<file path="config.mk">
export PLATFORM = ihp-sg13g2
export DESIGN_NAME = cheri_dmem_responder
export DESIGN_NICKNAME = d
export VERILOG_FILES = /design/src/rtl/cheri_dmem_pkg.sv /design/src/rtl/cheri_dmem_resp_pipe.sv /design/src/rtl/cheri_dmem_responder.sv
export SDC_FILE = /design/constraint.sdc
export NUM_CORES = 1
export LEC_CHECK = 0
export BUFFER_PORTS_ARGS = -buffer_cell sg13g2_buf_2
export CAP_MARGIN = 20
export CORE_MARGIN = 17
export CORE_UTILIZATION = 46
export CTS_BUF_LIST = sg13g2_buf_4
export DETAILED_ROUTE_END_ITERATION = 16
export HOLD_SLACK_MARGIN = 0.02
export PLACE_DENSITY = 0.84
export SYNTH_ARGS = -nofsm -noshare
export SYNTH_HDL_FRONTEND = slang
export SYNTH_SLANG_ARGS = --single-unit
</file>
<file path="constraint.sdc">
create_clock -name clk_i -period 1 [get_ports clk_i]
set_input_delay 0.05 -clock clk_i [delete_from_list [all_inputs] [get_ports clk_i]]
set_output_delay 0.05 -clock clk_i [all_outputs]
set_load 0.05 [all_outputs]
</file>
<file path="src/rtl/cheri_dmem_pkg.sv">
// Shared types and helpers for the CHERIoT data-memory responder.
package cheri_dmem_pkg;

  localparam int unsigned TagBit = 32;
  localparam int unsigned DataW  = 33;

  localparam logic [7:0] LfsrSeed = 8'hA5;
  // Fibonacci taps at bits 7,5,4,3
  localparam logic [7:0] LfsrTaps = 8'b1011_1000;

  typedef struct packed {
    logic             valid;
    logic             is_read;
    logic             err;
    logic [DataW-1:0] rdata;
  } resp_stage_t;

  // 33-bit offset so that addresses below base wrap high and miss
  function automatic logic in_window(input logic [31:0] addr, input logic [31:0] base,
                                     input int unsigned aw);
    logic [32:0] off;
    logic [32:0] size;
    off  = {1'b0, addr} - {1'b0, base};
    size = 33'd4 << aw;
    return off < size;
  endfunction

endpackage

</file>
<file path="src/rtl/cheri_dmem_resp_pipe.sv">
// Fixed-latency in-order response shift register; SRAM read data joins at stage 1.
module cheri_dmem_resp_pipe
  import cheri_dmem_pkg::*;
#(
  parameter int unsigned RespLatency = 2
) (
  input  logic             clk,
  input  logic             rst,
  input  logic             push_valid,
  input  logic             push_is_read,
  input  logic             push_err,
  input  logic [DataW-1:0] sram_rdata,
  output logic             head_valid,
  output logic             head_err,
  output logic [DataW-1:0] head_rdata
);

  resp_stage_t stage0_d, stage0_q, cap_c, head_c;

  always_comb begin
    stage0_d         = '0;
    stage0_d.valid   = push_valid;
    stage0_d.is_read = push_is_read;
    stage0_d.err     = push_err;
  end

  always_ff @(posedge clk) begin
    if (rst) stage0_q <= '0;
    else     stage0_q <= stage0_d;
  end

  // SRAM data is valid exactly one cycle after the strobe, i.e. alongside stage 0
  always_comb begin
    cap_c = stage0_q;
    if (stage0_q.valid && stage0_q.is_read) cap_c.rdata = sram_rdata;
  end

  if (RespLatency > 1) begin : g_tail
    localparam int TailN = int'(RespLatency) - 1;
    resp_stage_t tail_q [TailN];

    always_ff @(posedge clk) begin
      if (rst) begin
        for (int i = 0; i < TailN; i++) tail_q[i] <= '0;
      end else begin
        tail_q[0] <= cap_c;
        for (int i = 1; i < TailN; i++) tail_q[i] <= tail_q[i-1];
      end
    end

    assign head_c = tail_q[TailN-1];
  end else begin : g_direct
    assign head_c = cap_c;
  end

  assign head_valid = head_c.valid;
  assign head_err   = head_c.err;
  assign head_rdata = head_c.is_read ? head_c.rdata : '0;

endmodule

</file>
<file path="src/rtl/cheri_dmem_responder.sv">
// CHERIoT data-bus responder: decode, grant/outstanding control, tag-clear on partial writes.
// Optional CHERI_DMEM_STALL_EN adds stall_en_i and an LFSR that randomly withholds grants.
module cheri_dmem_responder
  import cheri_dmem_pkg::*;
#(
  parameter logic [31:0] MemBase        = 32'h2004_0000,
  parameter int unsigned MemAddrW       = 14,
  parameter int unsigned RespLatency    = 2,
  parameter int unsigned MaxOutstanding = 2
) (
  input  logic                clk_i,
  input  logic                rst_i,
`ifdef CHERI_DMEM_STALL_EN
  input  logic                stall_en_i,
`endif
  input  logic                data_req_i,
  output logic                data_gnt_o,
  output logic                data_rvalid_o,
  input  logic                data_we_i,
  input  logic [3:0]          data_be_i,
  input  logic [31:0]         data_addr_i,
  input  logic [DataW-1:0]    data_wdata_i,
  output logic [DataW-1:0]    data_rdata_o,
  output logic                data_err_o,
  output logic                sram_cs_o,
  output logic                sram_we_o,
  output logic [4:0]          sram_be_o,
  output logic [MemAddrW-1:0] sram_addr_o,
  output logic [DataW-1:0]    sram_wdata_o,
  input  logic [DataW-1:0]    sram_rdata_i
);

  localparam int unsigned CntW = $clog2(MaxOutstanding + 1);

  logic [CntW-1:0]     outst_cnt;
  logic                retire, stall, in_range, hit, keep_tag;
  logic [MemAddrW-1:0] word;
  logic                head_valid, head_err;
  logic [DataW-1:0]    head_rdata;

`ifdef CHERI_DMEM_STALL_EN
  logic [7:0] lfsr;

  always_ff @(posedge clk_i) begin
    if (rst_i) lfsr <= LfsrSeed;
    else       lfsr <= {lfsr[6:0], ^(lfsr & LfsrTaps)};
  end

  assign stall = stall_en_i & (lfsr[1:0] == 2'b00);
`else
  assign stall = 1'b0;
`endif

  assign in_range = in_window(data_addr_i, MemBase, MemAddrW);
  assign word     = MemAddrW'((data_addr_i - MemBase) >> 2);
  assign retire   = data_rvalid_o;

  assign data_gnt_o = data_req_i & ~rst_i & ~stall &
                      ((outst_cnt < CntW'(MaxOutstanding)) | retire);

  always_ff @(posedge clk_i) begin
    if (rst_i) begin
      outst_cnt <= '0;
    end else if (data_gnt_o && !retire) begin
      outst_cnt <= outst_cnt + CntW'(1);
    end else if (retire && !data_gnt_o) begin
      outst_cnt <= outst_cnt - CntW'(1);
    end
  end

  // Any write narrower than a full word invalidates the capability tag
  assign hit      = data_gnt_o & in_range;
  assign keep_tag = (data_be_i == 4'hF) & data_wdata_i[TagBit];

  assign sram_cs_o    = hit;
  assign sram_we_o    = hit & data_we_i;
  assign sram_addr_o  = hit ? word : '0;
  assign sram_be_o    = hit ? {1'b1, (data_we_i ? data_be_i : 4'hF)} : 5'h00;
  assign sram_wdata_o = (hit & data_we_i) ? {keep_tag, data_wdata_i[31:0]} : '0;

  cheri_dmem_resp_pipe #(
    .RespLatency (RespLatency)
  ) u_resp_pipe (
    .clk          (clk_i),
    .rst          (rst_i),
    .push_valid   (data_gnt_o),
    .push_is_read (~data_we_i & in_range),
    .push_err     (~in_range),
    .sram_rdata   (sram_rdata_i),
    .head_valid   (head_valid),
    .head_err     (head_err),
    .head_rdata   (head_rdata)
  );

  // Responses granted before a reset are suppressed even while reset is high
  assign data_rvalid_o = head_valid & ~rst_i;
  assign data_err_o    = data_rvalid_o & head_err;
  assign data_rdata_o  = data_rvalid_o ? head_rdata : '0;

endmodule

</file>
[Word level (Yosys, flattened, before mapping)]
Memory sizes are Yosys's and may differ from the RTL's.
Index checks and enable logic that the tools add are counted.
Cells by class
  add/subtract/negate cells: 4
  $lt $le $gt $ge: 2
  equal/unequal tests: 1
  mux-type cells: 14
  bitwise logic cells: 12
  reductions and logical operators: 7
Operators with widths (number)
  33-bit 2-to-1 mux: 4
  36-bit 2-to-1 mux: 1
  36-bit OR reduction: 1
  33-bit by 17-bit less-than comparator with 1-bit output (second input constant): 1
  32-bit by 30-bit subtractor with 33-bit output (second input constant): 1
  16-bit by 1-bit subtractor with 16-bit output (second input constant): 1
  14-bit 2-to-1 mux: 1
  1-bit bitwise AND: 8
  5-bit 2-to-1 mux: 1
  4-bit == test (second input constant): 1
  1-bit 2-to-1 mux: 4
  2-bit 2-to-1 mux: 2
  4-bit 2-to-1 mux: 1
  1-bit logical AND: 3
  1-bit inverter: 3
  2-bit by 1-bit adder with 2-bit output (second input constant): 1
  1-bit logical NOT: 2
  2-bit less-than comparator (second input constant): 1
  2-bit nonzero test: 1
  2-bit by 1-bit subtractor with 2-bit output (second input constant): 1
  1-bit OR: 1
Word-level totals
  register bits after elaboration: 5
  memory bits (writable): 36
  output and inout port bits: 90
  word-level logic and storage cells: 45
  memories kept: 1
Memories
  u_resp_pipe.g_tail.tail_q: words 1, width 36, rd ports 1, clocked after memory_dff 0, wr ports 1, RTL line cheri_dmem_resp_pipe.sv:40  | resp_stage_t tail_q [TailN];

[Depth between registers and ports, before layout]
  word-level depth: 8
  gate-level depth with buffers: 7
  mapped depth without buffers: 4

[Modules after synthesis]
Synthesis repeated with hierarchy kept, for this count alone.
Second synthesis, totals
  cells, all modules: 350
  area, all modules: 5548.4 um^2
Modules (own cells, without submodules)
  cheri_dmem_resp_pipe: times used 1, cells each 154, area an instance 2932.1 um^2
  cheri_dmem_responder: times used 1, cells each 196, area an instance 2616.4 um^2

[Worst setup path after synthesis]
No wires, ideal clock.
  path kind: register -> output
  start point: memory u_resp_pipe.g_tail.tail_q[0][35] (netlist bit)
  end point: output sram_be_o[4]
  data arrival time: 1.417 ns
  data required time: 0.950 ns
  path slack: -0.467 ns
  cell stages (with the launch flop): 7
  buffers on the path: 3
  cell sequence: dfrbpq_1 nand2b_1 nand2_2 buf_4 buf_8 nor3_1 buf_1
Between the ends
  longest elaborated chain between the ends: 6
RTL lines
  from (decl): RTL line cheri_dmem_resp_pipe.sv:40
  memory 1 x 36 bit
  1-bit bitwise AND: RTL line cheri_dmem_responder.sv:96  | assign data_rvalid_o = head_valid & ~rst_i;
  1-bit OR: RTL line cheri_dmem_responder.sv:59  | ((outst_cnt < CntW'(MaxOutstanding)) | retire);
  1-bit bitwise AND: RTL line cheri_dmem_responder.sv:58  | assign data_gnt_o = data_req_i & ~rst_i & ~stall &
  1-bit bitwise AND: RTL line cheri_dmem_responder.sv:72  | assign hit = data_gnt_o & in_range;
  named net sram_cs_o: RTL line cheri_dmem_responder.sv:25  | output logic sram_cs_o,
  5-bit 2-to-1 mux: RTL line cheri_dmem_responder.sv:78  | assign sram_be_o = hit ? {1'b1, (data_we_i ? data_be_i : 4'hF)} : 5'h00;
  to (decl): RTL line cheri_dmem_responder.sv:27  | output logic [4:0] sram_be_o,
The timed path passes the listed nets, and every way through them passes these cells.

[Final worst setup path]
  start point: memory u_resp_pipe.g_tail.tail_q[0][35] (netlist bit)
  end point: output sram_wdata_o[22]
Between the ends
  longest elaborated chain between the ends: 7
RTL lines
  memory 1 x 36 bit
  1-bit bitwise AND: RTL line cheri_dmem_responder.sv:96
  1-bit OR: RTL line cheri_dmem_responder.sv:59
  1-bit bitwise AND: RTL line cheri_dmem_responder.sv:58
  1-bit bitwise AND: RTL line cheri_dmem_responder.sv:72
  1-bit bitwise AND: RTL line cheri_dmem_responder.sv:79  | assign sram_wdata_o = (hit & data_we_i) ? {keep_tag, data_wdata_i[31:0]} : '0;
  33-bit 2-to-1 mux: RTL line cheri_dmem_responder.sv:79
  to (decl): RTL line cheri_dmem_responder.sv:29  | output logic [DataW-1:0] sram_wdata_o,
No other way between the ends.

==> flow_summary.yaml <==
logic_synthesis:
  synth_area_leaders: "dfrbpq_1, nor4_2, and2_1"
  synth_seq_cells: 41
  synth_top_area_share_pct: 41.0
  yosys_warnings: 1
  syn_area_mm2: 0.00490
  seq_area_frac_synth_pct: 41.0
  syn_inst: 267
  avgSynthCellArea_um2: 18.3
  ys_types: 25
  synth_top_area_cell: "dfrbpq_1"
  ys.flop_type: "dfrbpq_1"
outcome:
  status: "complete, but fails checks"
  violations: "negative setup slack"
power:
  cellLeakagePower_nw: 196
  ir_worst_vdd_mv: 8.48
  finalPower_mw: 3.60
  power.density_mw_per_mm2: 386
global_routing:
  grt_overflow: 0
  grt_max_degree: 9
  grt_pass1_wl_mm: 27.3
  grt_pass1_vias: 3190
  grt_usage_pct: 13.5
  antenna_found_initial: 0
timing:
  fin_crit_ns: 1.27
  slew-limit-headroom_pct: 88.6
  hold_viol: 0
  max_slew.worst_pin.slew_ns: 0.285
  grt_setup_unrepaired: "true"
  setup_viol: 89
  clock_skew_ns: 0.00774
  tns_ns: -14.24
  fmax_mhz: 790
  drv_fanout: 0
  slew_violations: 0
  fin_ws_ns: -0.266
  finalCritPeriodShare_pct: 127
final_layout:
  final_util_pct: 92.4
  fin_area_mm2: 0.00933
  insertedDiodeCount: 0
  finalNetCount: 677
  areaGrowthSynthToFinish_pct: 90.5
  final_cell_mix: "buf_2, buf_8, tiehi, nor4_2"
  layout-drive-gt1-share_pct: 56.4
  final_common_cell: "buf_2"
critical_path:
  max_stage_delay_ns: 0.24
  reg2regPathDepth: 4
  cp.buffers_inverters: 3
  end_kind: "primary output"
  slowest_stage: "nor4_2"
  timing.critical_path.mode_cell: "buf_8"
  crit_type: "flop to primary output"
  rr_endpoint: "u_resp_pipe.g_tail.tail_q[0][31]"
  cp.required_ns: 0.95
  cp_max_fo: 8
  cp.arrival_ns: 1.22
  rr_startpoint: "u_resp_pipe.cap_c[34]"
  critical_path.cell_chain: "nand2b_2 -> nand2_2 -> buf_8 -> buf_16 -> nor4_2 -> buf_8"
  startpoint_type: "flop"
  r2r_setup_slack_ns: 0
  cp_top_family: "simple AND/OR/NAND/NOR gates"
placement:
  place_area_mm2: 0.00694
  globalplace.congestion: 0.616
  dp_hpwl_mm: 10.9
  port_buffers: 193
cts:
  cts_hold_buf: 33
  cts_sinks: 41
  clkTransAtPathRegs_ns: 0.05
  cts_tree: "built"
  clock_latency_ns: 0.23
  root_buffer: "buf_4"
  cts_max_path_buffers: 2
  cts-buffers-inserted: 9
  cts_max_level: 3
min_path:
  hold_end: "u_resp_pipe.cap_c[33]"
  hold_depth: 2
  hold_path.class: "input pin to flop"
  hp-start: "rst_i"
route:
  wl_per_cell_um: 38.7
  viasPerCell: 6.26
  postRouteAntennaNets: 0
  drtIter0Drc: 397
  wirelength_metal2_mm: 12.2
  firstDrtPassIters: 4
  drcViolationCount: 0
  dr_total_vias: 3603
  metal4_length_mm: 2.83
  wirelength_mm: 22.3
  dr_wl_metal3_mm: 7.23
floorplan:
  dieArea_mm2: 0.0188
  rows: 26
  die_w_um: 137
  fp.coreArea_mm2: 0.0101
  start_util_pct: 48.5
  ios: 196
  die_h_um: 137
  tapCellCount: 0
flow_run:
  maxCapViolCount: 0
-- worst register-to-register path, stage delays in order (launching register included) --
cell and delay (ns):
dfrbpq_1 0.20, nor2b_1 0.15, and2_1 0.22, buf_2 0.17
and2_1 0.13
-- power breakdown --
part,total (mW),switching (mW),internal (mW)
clock network,0.822,0.468,0.354
registers,2.24,0.0114,2.23
logic,0.539,0.240,0.298
total,3.60,0.720,2.88
-- synth_stat cells, types with 3 or more instances --
master / n
a21oi_1: 3
and2_1: 71
and4_1: 15
buf_1: 6
buf_2: 3
buf_4: 6
buf_8: 16
dfrbpq_1: 41
nand2_1: 32
nor2_1: 3
nor2b_1: 12
nor4_2: 40
-- worst max-delay path by stage --
stage | start | endpoint | slack, ns | cells past startpoint
global route | u_resp_pipe.g_tail.tail_q[0][35] | sram_wdata_o[17] | -0.32 | 6
floorplan | u_resp_pipe.g_tail.tail_q[0][35] | sram_be_o[4] | -0.09 | 6
finish | u_resp_pipe.g_tail.tail_q[0][35] | sram_wdata_o[22] | -0.27 | 6
detailed placement | data_addr_i[27] | sram_wdata_o[16] | 0.009 | 7
global placement | data_addr_i[29] | sram_wdata_o[32] | 0.02 | 7
CTS | u_resp_pipe.g_tail.tail_q[0][35] | sram_be_o[3] | -0.13 | 6
-- per-stage QoR --
step           cells  setup slack, ns  hold slack (ns)
2_1_floorplan    307          -0.0945            0.137
3_3_place_gp     516           0.0177            0.201
3_5_place_dp     516          0.00899            0.201
4_1_cts          573           -0.129           0.0244
5_1_grt          576           -0.322           0.0192
6_report         576           -0.266           0.0366
-- cell type report --
cell class                      count  area [um^2]
Tie cell                           41          298
Clock inverter                      7         38.1
Fill cell                         206          766
Multi-Input combinational cell    190         2360
Sequential cell                    41         2010
Timing Repair Buffer              285         4470
Inverter                            3         21.8
Clock buffer                        9          131
-- what timing repair did --
| item | 4_1_cts | 5_1_grt |
|---|---|---|
| resized for setup | 182 | 32 |
| pin swaps | 60 | 12 |
| endpoints found under the hold margin | 33 | 1 |
| setup endpoints to repair | 88 | 95 |
| setup buffers | 8 | 7 |
-- per-layer routing --
layer   share of wire (%)  track usage, %  vias to the layer above
Metal5              0.099               0                        -
Metal4                 13            2.03                        4
Metal1                  -               -                     1510
Metal3                 32            14.8                      289
Metal2                 55            40.9                     1800
-- state kept, by name, summed over array words and instances (netlist names) --
register                   flops
u_resp_pipe.cap_c              3
outst_cnt                      2
u_resp_pipe.g_tail.tail_q     36
-- kinds of logic (layout without fill, tap and decap cells) --
| group | Yosys count | count (layout) | share of synthesized area, % |
|---|---|---|---|
| AOI/OAI and AO/OA | 4 | 4 | 0.741 |
| DFF | 41 | 41 | 41.0 |
| muxes | 2 | 2 | 0.741 |
| buffers and inverters | 35 | 304 | 12.2 |
| and+or+nand+nor | 184 | 184 | 45.1 |
| other | 1 | 41 | 0.148 |
Note: power is estimated with default switching activity, not from simulation.
